**config.mk**
```make
export PLATFORM = asap7
export DESIGN_NAME = pipe_hazard_ctrl
export DESIGN_NICKNAME = d
export VERILOG_FILES = /design/src/rtl/pipe_hazard_ctrl.sv
export SDC_FILE = /design/constraint.sdc
export NUM_CORES = 1
export LEC_CHECK = 0
export ABC_AREA = 0
export BUFFER_PORTS_ARGS = -buffer_cell BUFx4_ASAP7_75t_R
export CAP_MARGIN = 30
export CORE_MARGIN = 1.5
export CORE_UTILIZATION = 50
export CORNER = TC
export DETAILED_ROUTE_END_ITERATION = 16
export PLACE_DENSITY = 0.74
export SETUP_SLACK_MARGIN = 20.0
export SYNTH_ARGS = -nofsm -noshare
export SYNTH_HDL_FRONTEND = slang
export SYNTH_SLANG_ARGS = --single-unit
```
**constraint.sdc**
```tcl
# times in ps, capacitances in fF
create_clock -name clk -period 265 [get_ports clk]
set_input_delay 26.5 -clock clk [delete_from_list [all_inputs] [get_ports clk]]
set_output_delay 26.5 -clock clk [all_outputs]
set_load 1 [all_outputs]
```
**src/rtl/pipe_hazard_ctrl.sv**
```systemverilog
// Control pipeline for the 5-stage MIPS datapath. It carries the decoder bundle
// through ID/EX, EX/MEM and MEM/WB, and handles load-use stalls, EX branch flushes and forwarding.
module pipe_hazard_ctrl #(
    parameter int REG_W    = 5,
    parameter int ALUOP_W  = 2,
    parameter int LU_STALL = 1
) (
    input  logic               clk,
    input  logic               rst,
    input  logic               id_valid,
    input  logic [REG_W-1:0]   id_rs,
    input  logic [REG_W-1:0]   id_rt,
    input  logic [REG_W-1:0]   id_rd,
    input  logic               id_RegDst,
    input  logic               id_ALUSrc,
    input  logic               id_MemtoReg,
    input  logic               id_RegWrite,
    input  logic               id_MemRead,
    input  logic               id_MemWrite,
    input  logic               id_Branch,
    input  logic               id_Bne,
    input  logic               id_Jump,
    input  logic [ALUOP_W-1:0] id_ALUOp,
    input  logic               ex_zero,
    output logic               pc_write,
    output logic               ifid_write,
    output logic               ifid_flush,
    output logic               pc_src,
    output logic               pc_jump,
    output logic               ex_ALUSrc,
    output logic [ALUOP_W-1:0] ex_ALUOp,
    output logic [REG_W-1:0]   ex_wreg,
    output logic [1:0]         fwd_a,
    output logic [1:0]         fwd_b,
    output logic               mem_MemRead,
    output logic               mem_MemWrite,
    output logic               wb_RegWrite,
    output logic               wb_MemtoReg,
    output logic [REG_W-1:0]   wb_wreg
);

    // ID/EX control bundle; RegDst is consumed in ID when forming the destination.
    typedef struct packed {
        logic               alusrc;
        logic [ALUOP_W-1:0] aluop;
        logic               memtoreg;
        logic               regwrite;
        logic               memread;
        logic               memwrite;
        logic               branch;
        logic               bne;
        logic               jump;
        logic [REG_W-1:0]   rs;
        logic [REG_W-1:0]   rt;
        logic [REG_W-1:0]   wreg;
    } idex_t;

    typedef struct packed {
        logic             regwrite;
        logic             memtoreg;
        logic             memread;
        logic             memwrite;
        logic [REG_W-1:0] wreg;
    } exmem_t;

    typedef struct packed {
        logic             regwrite;
        logic             memtoreg;
        logic [REG_W-1:0] wreg;
    } memwb_t;

    idex_t  id_b, ex_q;
    exmem_t mem_q;
    memwb_t wb_q;

    logic take, lu_hit, stall, bubble;

    always_comb begin
        id_b          = '0;
        id_b.alusrc   = id_ALUSrc;
        id_b.aluop    = id_ALUOp;
        id_b.memtoreg = id_MemtoReg;
        id_b.regwrite = id_RegWrite;
        id_b.memread  = id_MemRead;
        id_b.memwrite = id_MemWrite;
        id_b.branch   = id_Branch;
        id_b.bne      = id_Bne;
        id_b.jump     = id_Jump;
        id_b.rs       = id_rs;
        id_b.rt       = id_rt;
        id_b.wreg     = id_RegDst ? id_rd : id_rt;
    end

    // A taken branch squashes the ID instruction anyway, so it overrides any stall.
    always_comb begin
        take   = ex_q.jump | (ex_q.branch & ex_zero) | (ex_q.bne & ~ex_zero);
        lu_hit = ex_q.memread & (ex_q.wreg != '0) &
                 ((ex_q.wreg == id_rs) | (ex_q.wreg == id_rt));
        stall  = (LU_STALL != 0) & id_valid & lu_hit & ~take;
        bubble = ~id_valid | stall | take;
    end

    always_ff @(posedge clk) begin
        if (rst) begin
            ex_q  <= '0;
            mem_q <= '0;
            wb_q  <= '0;
        end else begin
            ex_q           <= bubble ? '0 : id_b;
            mem_q.regwrite <= ex_q.regwrite;
            mem_q.memtoreg <= ex_q.memtoreg;
            mem_q.memread  <= ex_q.memread;
            mem_q.memwrite <= ex_q.memwrite;
            mem_q.wreg     <= ex_q.wreg;
            wb_q.regwrite  <= mem_q.regwrite;
            wb_q.memtoreg  <= mem_q.memtoreg;
            wb_q.wreg      <= mem_q.wreg;
        end
    end

    function automatic logic [1:0] fwd_sel(input logic [REG_W-1:0] src,
                                           input exmem_t m, input memwb_t w);
        if (m.regwrite && m.wreg != '0 && m.wreg == src)
            return 2'b10;
        else if (w.regwrite && w.wreg != '0 && w.wreg == src)
            return 2'b01;
        else
            return 2'b00;
    endfunction

    always_comb begin
        fwd_a = fwd_sel(ex_q.rs, mem_q, wb_q);
        fwd_b = fwd_sel(ex_q.rt, mem_q, wb_q);
    end

    assign pc_write     = ~stall;
    assign ifid_write   = ~stall;
    assign ifid_flush   = take;
    assign pc_src       = take;
    assign pc_jump      = take & ex_q.jump;

    assign ex_ALUSrc    = ex_q.alusrc;
    assign ex_ALUOp     = ex_q.aluop;
    assign ex_wreg      = ex_q.wreg;
    assign mem_MemRead  = mem_q.memread;
    assign mem_MemWrite = mem_q.memwrite;
    assign wb_RegWrite  = wb_q.regwrite;
    assign wb_MemtoReg  = wb_q.memtoreg;
    assign wb_wreg      = wb_q.wreg;

endmodule
```
# [Word level (Yosys, flattened, before mapping)]
# Index checks and enable logic that the tools add are counted.
[classes] eq_ne=6 n_mux=5 n_bitwise=16 n_reduce_logical=10
[op_table] cell="$eq 5x5->1" n=6
[op_table] cell="$reduce_bool 5->1" n=3
[op_table] cell="$and 1x1->1" n=7
[op_table] cell="$logic_and 1x1->1" n=6
[op_table] cell="$mux 5" n=1
[op_table] cell="$or 1x1->1" n=5
[op_table] cell="$mux 2" n=2
[op_table] cell="$not 1->1" n=4
[op_table] cell="$mux 1" n=2
[op_table] cell="$reduce_or 2->1" n=1
[word_totals] ff_bits=41 input_bits=30 out_inout_bits=26 elab_cells=57

# [Logic depth before layout (Yosys ltp)]
# Gate-level depths: netlist (run 1).
[logic_depth] ltp_word=8 mapped_depth=6 ltp_nobuf=4

# [Worst setup path after synthesis (run 1)]
# Ideal clock, no wire load.
[synth_path] path_type="register to output" start="reg ex_q, in the netlist ex_wreg[2]" end="out pc_write" t_arrival_ps=233.2 t_required_ps=238.5 path_slack_ps=5.3 path_stages_with_launch=6 path_buffers=1 path_cell_list="DFFHQNx1 > XNOR2x2 > OR5x1 > AND2x4 > OR2x4 > BUFx2"
[synth_between] elab_chain_len=6 word_cells_on_any_way=9 cone_classes="2 x eq/ne; 6 x bitwise; 1 x reduce/logical"
[synth_lines] element="from (decl)" line_no="72" text="idex_t id_b, ex_q;"
[synth_lines] element="from (signal assigned)" line_no="109" text="ex_q <= bubble ? '0 : id_b;"
[synth_lines] element="$eq 5x5->1 or $reduce_bool 5->1 (tied branches)" line_no="98, 97"
[synth_lines] element="$or 1x1->1 or $and 1x1->1 (tied branches)" line_no="98, 97"
[synth_lines] element="$and 1x1->1 (*)" line_no="97" text="lu_hit = ex_q.memread & (ex_q.wreg != '0) &"
[synth_lines] element="$and 1x1->1 (*) (2 in a row)" line_no="99" text="stall = (LU_STALL != 0) & id_valid & lu_hit & ~take;"
[synth_lines] element="$not 1->1 (*)"
[synth_lines] element="to (decl)" line_no="25" text="output logic pc_write,"
# Every way passes the cells marked *; elsewhere a longest branch is shown, timed or not.

# [Final worst setup path (run 1)]
[layout_path] start="reg ex_q, in the netlist ex_wreg[1]" end="out ifid_write"
[layout_between] elab_chain_len=6 word_cells_on_any_way=9 cone_classes="2 x eq/ne; 6 x bitwise; 1 x reduce/logical"
[layout_lines] element="$eq 5x5->1 or $reduce_bool 5->1 (tied branches)" line_no="98, 97"
[layout_lines] element="$or 1x1->1 or $and 1x1->1 (tied branches)" line_no="98, 97"
[layout_lines] element="$and 1x1->1 (*)" line_no="97"
[layout_lines] element="$and 1x1->1 (*) (2 in a row)" line_no="99"
[layout_lines] element="$not 1->1 (*)" line_no="137" text="assign ifid_write = ~stall;"
[layout_lines] element="to (decl)" line_no="26" text="output logic ifid_write,"
# Marks and branches as above.

==> flow_metrics.tcl, run 1 <==
set metrics [dict create \
    asyncSetResetFlopFracSynth 0 \
    finalCritPeriodShare 1.17 \
    floorplan.rows 28 \
    max_freq_mhz 3220 \
    placedInstanceArea_um2 36.5 \
    crit_end "ifid_write" \
    grt_overflow 0 \
    worstMarginPinSlew_ps 61.1 \
    period_minus_slack_ps 311 \
    grt_use_total 0.0595 \
    via_per_inst 5.95 \
    dominant_combinational_cell_family_by_area_after_synthesis "simple AND/OR/NAND/NOR gates" \
    gp_congestion 0.530 \
    finish.utilization 0.666 \
    peakVddDrop_mv 2.50 \
    postLayoutCellArea_um2 38.9 \
    relative_max_transition_margin 0.809 \
    setup_viol 6 \
    fin_worst_skew_ps 5.74 \
    first_global_vias 1996 \
    synth.cell_area_um2 30.2 \
    drv_cap 0 \
    dp_slack_ps 14.2 \
    synth.top_cell.area_share 0.396 \
    chipHeight_um 10.8 \
    vias 2017 \
    synth-xor-area-share 0.160 \
    placement.io_buffers 55 \
    floorplan.io_pins 56 \
    synth_largest_area_cell "DFFHQNx1" \
    violated_checks "negative setup slack" \
    clkSlewWorstSetupHoldPaths_ps 41 \
    synth_compound_area_frac 0.110 \
    worst_setup_path_start_kind "flop" \
    final_ws_setup_ps -45.5 \
    dieArea_um2 116 \
    maximum_number_of_pins_on_one_net_before_global_route_repair 27 \
    drt-total-wl_um 543 \
    timing.final.max_slew_violations 0 \
    r2r_end "ex_q[16]" \
    synth_most_common_cell "DFFHQNx1" \
    clock_tree.root_cell "BUFx2" \
    antenna-diode-count 0 \
    p_leak_uw 0.0400 \
    avgSynthCellArea_um2 0.138 \
    cts-buffers-inserted 5 \
    reg2regPathDepth 5 \
    yosys.area_share.adder 0 \
    cp-startpoint "ex_wreg[1]" \
    layout.nets 312 \
    worstPathRequired_ps 239 \
    final-hold-violation-count 0 \
    cts-root-to-sink-buffers 2 \
    clock_latency_ps 55 \
    core_region_area_um2 58.4 \
    synth_seq_area_share 0.396 \
    grt_pass1_wl_um 870 \
    drive_gt1_frac 0.555 \
    initial_utilization 0.517 \
    remaining_drc_errors 0 \
    outcome "finished, violations left" \
    synth_seq_cells 41 \
    hold_path_class "in2reg" \
    detailedRoute.firstIterationViolations 68 \
    clock_tree.htree_level_count 2 \
    setup_total_negative_slack_ps -168 \
    criticalPathCategory "reg2out" \
    place.detailed.hpwl_um 413 \
    setup_repair_after_global_routing_missed_its_margin "true" \
    ff2ff_setup_slack_ps 8 \
    source_of_the_worst_hold_timing_path "id_ALUSrc" \
    ys_top_cells_by_count "DFFHQNx1, AND5x1, OA21x2" \
    number_of_unique_standard_cell_types_used_by_synthesis 23 \
    horizontal_die_dimension_um 10.8 \
    yosys.area_share.simple 0.232 \
    antenna_violating_nets_post_route 0 \
    postSynthCellCount 219 \
    drt-pass1-iter-count 4 \
    postSynthNetCount 249 \
    timing.critical_path.to_type "output port" \
    synthesis.yosys.warnings 1 \
    crit_path_max_fanout 4 \
    tritoncts "done" \
    power_density_mw_per_mm2 9030 \
    r2r-start "ex_wreg[1]" \
    wl_per_cell_um 1.60 \
    netlist_top_cells_area "DFFHQNx1, XNOR2x2, AND5x1, OA21x2, NOR2x1" \
    clock_sink_count 41 \
    worst_ep_arrival_time_ps 284 \
    syn2layout_area_growth_pct 28.8 \
    postSynth.topFlopCell "DFFHQNx1" \
]
==> worst max-delay path, cell delays in order (launching register included) <==
cell and delay, ps:
DFFHQNx1 73, XNOR2x2 40, OR5x1 49, AND2x4 23, OR2x6 27, BUFx6f 17
==> area by class of cell <==
type | count | area [um^2]
clock buffers | 5 | 0.365
clock inverters | 3 | 0.262
fillers | 292 | 19.5
inverters | 22 | 0.977
multi-input cells | 130 | 15.3
flip-flops and latches | 41 | 12.0
well taps | 56 | 1.63
repair buffers | 82 | 8.40
==> metal layers <==
| layer | vias to the layer above | global-route usage | routed length (um) |
|---|---|---|---|
| M7 | - | 0 | 0 |
| M6 | 0 | 0 | 0 |
| M5 | 0 | 0.0277 | 30 |
| M4 | 28 | 0.0324 | 59 |
| M3 | 104 | 0.117 | 264 |
| M2 | 1014 | 0.114 | 188 |
| M1 | 871 | - | - |
==> cell usage in the layout, fill, tap and decap left out, drive strengths merged <==
| cell | Yosys | final |
|---|---|---|
| OR2 | 1 | 1 |
| AND2 | 9 | 9 |
| AOI21 | 2 | 2 |
| OA21 | 25 | 25 |
| OR5 | 5 | 5 |
| AO21 | 6 | 6 |
| NOR3 | 1 | 1 |
| AND5 | 28 | 28 |
| OR3 | 1 | 1 |
| XOR2 | 8 | 8 |
| INV | 22 | 25 |
| BUF | 26 | 87 |
| XNOR2 | 22 | 22 |
| AND3 | 1 | 1 |
| NOR2 | 17 | 17 |
| AND4 | 2 | 2 |
| NAND2 | 2 | 2 |
| DFFHQN | 41 | 41 |
==> cells by family (layout without fill, tap and decap cells) <==
kind of cell / count (synthesis) / after routing
AOI/OAI and AO/OA: 33 / 33
xor gates and xnor gates: 30 / 30
buffers and inverters: 48 / 112
DFF: 41 / 41
and+or+nand+nor: 67 / 67
==> worst min-delay path by stage <==
stage / to / slack [ps] / cells after the start
finish: ex_ALUSrc / 10 / 3
global route: ex_q[18] / 4 / 3
CTS: ex_q[14] / 8 / 3
detailed placement: mem_q[7] / 49 / 1
global placement: mem_q[7] / 49 / 1
floorplan: mem_MemWrite / 46 / 2
==> stage by stage <==
stage | instances | hold slack, ps | power [uW]
2_1_floorplan | 219 | 45.5 | 247
3_3_place_gp | 315 | 48.8 | 267
3_5_place_dp | 315 | 49.1 | 267
4_1_cts | 336 | 7.66 | 351
5_1_grt | 339 | 4.20 | 362
6_report | 339 | 9.52 | 351
==> registers in the layout, indices dropped and copies added (netlist names) <==
register / flops
mem_MemWrite: 1
wb_MemtoReg: 1
wb_wreg: 5
ex_ALUOp: 2
wb_RegWrite: 1
ex_q: 17
ex_ALUSrc: 1
ex_wreg: 5
mem_MemRead: 1
mem_q: 7
==> repair_timing <==
item                                   in CTS  in global routing
hold buffers                                1                  0
setup buffers                              12                  3
pin swaps                                  15                 15
resized for setup                          10                  7
endpoints found under the hold margin      14                  0
setup endpoints to repair                  33                 33
==> where the power goes <==
group,leakage (uW),switching [uW],internal (uW)
combinational,0.0303,25.7,43.6
sequential,0.00908,4.50,188
clock,0.000648,63.4,25.2
total,0.0400,93.7,257
Power figures use the tool's default switching activity.
==> run 2, diff against run 1 <==
Settings changed: ABC_AREA 0 to 1.
==> flow_metrics.tcl, run 2 <==
set metrics [dict create \
    outcome "finished, violations left" \
    violated_checks "negative setup slack" \
    drt-total-wl_um 486 \
    synth_seq_cells 41 \
    ys_top_cells_by_count "INVx1, DFFHQNx1, NOR2x1, NOR3x1, XNOR2x2" \
    synth_seq_area_share 0.387 \
    horizontal_die_dimension_um 10.9 \
    grt_pass1_wl_um 811 \
    max_reg_flops 17 \
    setup_repair_after_global_routing_missed_its_margin "true" \
    worst_setup_path_start_kind "flop" \
    maximum_number_of_pins_on_one_net_before_global_route_repair 22 \
    vias 1800 \
    via_per_inst 5.08 \
    clkSlewWorstSetupHoldPaths_ps 36 \
    worst_ep_arrival_time_ps 253 \
    grt_overflow 0 \
    timing.critical_path.to_type "output port" \
    reg2regPathDepth 7 \
    crit_path_max_fanout 4 \
    detailedRoute.firstIterationViolations 14 \
    layout.nets 327 \
    postSynthCellCount 217 \
    first_global_vias 1862 \
    finalCritPeriodShare 1.06 \
    drt-pass1-iter-count 4 \
    reg_top3 "ex_q x17, mem_q x7" \
    dp.cells 315 \
    core_region_area_um2 59.2 \
    placement.io_buffers 55 \
    finish.cell_count_without_fillers 354 \
    postSynth.topFlopCell "DFFHQNx1" \
    clock_tree.root_cell "BUFx2" \
    cts-root-to-sink-buffers 2 \
    gp_congestion 0.532 \
    layout.area.seq_um2 12.0 \
    peakVddDrop_mv 2.59 \
    crit_path_top_delay_cell "DFFHQNx1" \
    setup_viol 6 \
    synth_most_common_cell "INVx1" \
    period_minus_slack_ps 280 \
    max_freq_mhz 3570 \
    place.detailed.hpwl_um 385 \
    ff2ff_setup_slack_ps 11 \
    synth_largest_area_cell "DFFHQNx1" \
    grt_util_m3 0.109 \
    antenna-diode-count 0 \
    criticalPathCategory "reg2out" \
    crit_end "fwd_a[0]" \
    placedInstanceArea_um2 36.6 \
    clock_sink_count 41 \
    floorplan.io_pins 56 \
    synth.cell_area_um2 30.9 \
    clock_latency_ps 54 \
    postLayoutCellArea_um2 40.5 \
    num-fill-cells 280 \
    clock_tree.htree_level_count 2 \
    final_ws_setup_ps -14.9 \
    fin_worst_skew_ps 5.49 \
    initial_utilization 0.522 \
    chipHeight_um 10.9 \
    synth.top_cell.area_share 0.387 \
    tritoncts "done" \
    r2r-start "ex_wreg[0]" \
    worstMarginPinSlew_ps 53.4 \
    r2r_end "ex_q[11]" \
    critical-path-max-stage-delay_ps 72 \
    number_of_unique_standard_cell_types_used_by_synthesis 21 \
    remaining_drc_errors 0 \
    avgSynthCellArea_um2 0.143 \
    final_common_cell "BUFx4" \
    wl_per_cell_um 1.37 \
    gr-max-usage-layer "M3" \
    cp-startpoint "mem_q[4]" \
    hold_path_class "in2reg" \
    postSynthNetCount 247 \
    netlist_top_cells_area "DFFHQNx1, NOR3x1, XNOR2x2, NOR2x1, INVx1" \
    power_density_mw_per_mm2 9410 \
    antenna_violating_nets_post_route 0 \
    largest_register "ex_q" \
    asyncSetResetFlopFracSynth 0 \
    drive_gt1_frac 0.473 \
    cell_chain_of_the_critical_path "XNOR2x2 -> AND3x1 -> AND4x1 -> NOR2x1 -> BUFx4f" \
    layout_common_cells "BUFx4, INVx1, DFFHQNx1" \
    timing.final.max_slew_violations 0 \
    syn2layout_area_growth_pct 31.0 \
    dieArea_um2 118 \
    grt_use_total 0.0529 \
    final-hold-violation-count 0 \
    relative_max_transition_margin 0.833 \
    multiInputGateArea_um2 14.9 \
    total_power_consumption_of_the_routed_design_uw 381 \
    drv_cap 0 \
    setup_total_negative_slack_ps -73.9 \
    worstPathRequired_ps 239 \
    grt_use_m4 0.0249 \
    synthesis.yosys.warnings 1 \
    floorplan.rows 28 \
    p_leak_uw 0.0390 \
    hold_ws_ps 4.10 \
    cts-buffers-inserted 5 \
    globalRoutem2Util 0.0934 \
]
run 2: per-stage QoR:
stage	util	setup slack [ps]
after floorplan	-	17.2
after global placement	0.618	24.8
after detailed placement	0.618	20.9
after CTS	0.679	-17.4
after global routing	0.684	-24.2
final	0.684	-14.9
run 2: layout make-up:
class / count / share of cell area
Clock buffer: 8 / 0.0209
Inverter: 44 / 0.0493
Multi-Input combinational cell: 114 / 0.367
Sequential cell: 41 / 0.296
Tap cell: 56 / 0.0403
Timing Repair Buffer: 91 / 0.226
run 2: routing by layer:
| metal | share of wire | vias up | wire length, um |
|---|---|---|---|
| M7 | 0 | - | 0 |
| M6 | 0 | 0 | 0 |
| M5 | 0.070 | 0 | 34 |
| M4 | 0.086 | 38 | 42 |
| M3 | 0.48 | 84 | 233 |
| M2 | 0.36 | 876 | 176 |
| M1 | - | 802 | - |
run 2: how the worst min path moves through the flow:
stage                     start     endpoint  cells after the start
detailed placement     mem_q[7]  wb_MemtoReg                      1
global placement       ex_q[21]     mem_q[7]                      1
global route           id_rt[2]      ex_q[7]                      3
finish                 id_rt[4]      ex_q[9]                      3
CTS                 id_RegWrite     ex_q[20]                      3
floorplan           id_ALUOp[1]  ex_ALUOp[1]                      2
run 2: logic make-up (layout without fill, tap and decap cells):
family / count (synthesis) / in the layout / share of synthesized area
and+or+nand+nor: 73 / 73 / 0.283
AOI/OAI and AO/OA: 11 / 11 / 0.0405
buffers and inverters: 62 / 143 / 0.134
xor gates and xnor gates: 30 / 30 / 0.156
DFF: 41 / 41 / 0.387
run 2: critical path: cells and delay by family (launching register included):
family / cells / cell delay [ps]
and+or+nand+nor: 3 / 72
buffers and inverters: 1 / 19
xor gates and xnor gates: 1 / 37
DFF: 1 / 72
run 2: repair_timing:
action | CTS | global route
pin swaps | 10 | 1
endpoints found under the hold margin | 18 | 1
setup endpoints to repair | 18 | 31
gates cloned | 1 | 0
setup buffers | 12 | 2
gates resized for setup | 14 | 0
hold buffers | 15 | 1
run 2: power breakdown:
part | switching, uW | total (uW) | internal (uW)
Combinational | 29.2 | 74.6 | 45.4
Clock | 57.2 | 112 | 54.4
Sequential | 5.53 | 195 | 189
==> run 3, diff against run 2 <==
Settings changed: SETUP_SLACK_MARGIN 20.0 to 5.0.
Clock period 265 ps to 360 ps, I/O delays scaled along.
==> flow_metrics.tcl, run 3 (synthesis results as in run 2) <==
set metrics [dict create \
    outcome "completed" \
    wl_per_cell_um 1.38 \
    worst_setup_path_start_kind "flop" \
    tritoncts "done" \
    clock_latency_ps 54 \
    timing.critical_path.to_type "output port" \
    criticalPathCategory "reg2out" \
    clock_tree.root_cell "BUFx2" \
    finalCritPeriodShare 0.832 \
    chipHeight_um 10.9 \
    max_reg_flops 17 \
    placement.io_buffers 55 \
    post_cts.repair.setup_buffers 0 \
    cts-resized-gates 0 \
    detailedRoute.firstIterationViolations 8 \
    hold_ws_ps 5.70 \
    horizontal_die_dimension_um 10.9 \
    final-hold-violation-count 0 \
    initial_utilization 0.522 \
    floorplan.rows 28 \
    worst_ep_arrival_time_ps 263 \
    syn2layout_area_growth_pct 20.7 \
    largest_register "ex_q" \
    antenna-diode-count 0 \
    relative_max_transition_margin 0.615 \
    worstMarginPinSlew_ps 123 \
    grt_use_total 0.0484 \
    period_minus_slack_ps 299 \
    layout.nets 293 \
    dieArea_um2 118 \
    drt-pass1-iter-count 3 \
    grt_overflow 0 \
    antenna_violating_nets_post_route 0 \
    remaining_drc_errors 0 \
    core_region_area_um2 59.2 \
    clock_tree.htree_level_count 2 \
    timing.final.max_slew_violations 0 \
    drt-m2-wl_um 166 \
    fin_worst_skew_ps 5.28 \
    grt_pass1_wl_um 744 \
    reg_top3 "ex_q x17, mem_q x7" \
    setup_viol 0 \
    max_freq_mhz 3340 \
    num-fill-cells 304 \
    drt-total-wl_um 440 \
    cts-buffers-inserted 5 \
    clock_sink_count 41 \
    drive_gt1_frac 0.390 \
    dr_wl_m4_um 36 \
    p_leak_uw 0.0328 \
    drv_cap 0 \
    cts-root-to-sink-buffers 2 \
    gp_congestion 0.521 \
    m3RoutedLength_um 203 \
    via_per_inst 5.13 \
    floorplan.io_pins 56 \
    hold_path_class "in2reg" \
    setup_total_negative_slack_ps 0 \
    clkSlewWorstSetupHoldPaths_ps 38 \
    layout_common_cells "BUFx4, INVx1, DFFHQNx1" \
    crit_path_max_fanout 4 \
    power_density_mw_per_mm2 8060 \
    vias 1641 \
    place.detailed.hpwl_um 372 \
    setup_repair_after_global_routing_missed_its_margin "false" \
    peakVddDrop_mv 2.52 \
    maximum_number_of_pins_on_one_net_before_global_route_repair 26 \
    final_common_cell "BUFx4" \
    cts_hold_buf 0 \
    first_global_vias 1663 \
    total_power_consumption_of_the_routed_design_uw 301 \
    worstPathRequired_ps 324 \
    finish.utilization 0.631 \
]
[run 3: layout make-up]
type	instances	area, um^2	share of cell area
Timing Repair Buffer	57	5.79	0.155
Tap cell	56	1.63	0.0437
Inverter	44	1.94	0.0519
Multi-Input combinational cell	114	14.8	0.397
Clock buffer	8	1.21	0.0324
Sequential cell	41	12.0	0.320
[run 3: path summary, 6_finish.rpt]
| check | startpoint | endpoint | slack, ps | cells after the start |
|---|---|---|---|---|
| setup / recovery | mem_q[1] | fwd_a[0] | 61 | 5 |
| hold / removal | id_Branch | ex_q[17] | 6 | 3 |
| setup reg to reg | ex_wreg[1] | ex_q[7] | 90 | 6 |
| hold reg to reg | ex_q[20] | mem_q[8] | 44 | 1 |
[run 3: layer usage]
metal,share of wire,global-route usage
M5,0.075,0.0299
M7,0,0
M3,0.46,0.0931
M4,0.082,0.0236
M6,0,0
M2,0.38,0.0910
[run 3: where the power goes]
part	switching, uW	internal [uW]	leakage (uW)
sequential	4.56	139	0.00910
combinational	19.3	28.6	0.0220
clock	44.5	64.8	0.00167
[run 3: stage by stage]
stage | instance area [um^2] | setup slack (ps) | instances
floorplan | 30.9 | 91.7 | 217
global placement | 36.1 | 98.9 | 312
detailed placement | 36.1 | 97.9 | 312
CTS | 37.3 | 57.3 | 320
global route | 37.3 | 49.5 | 320
finish | 37.3 | 60.6 | 320
[run 3: critical path: stages (launching register included)]
cell and delay (ps):
DFFHQNx1 75, XNOR2x2 38, AND3x1 25, AND4x1 34, NOR2x1 12, BUFx4 27
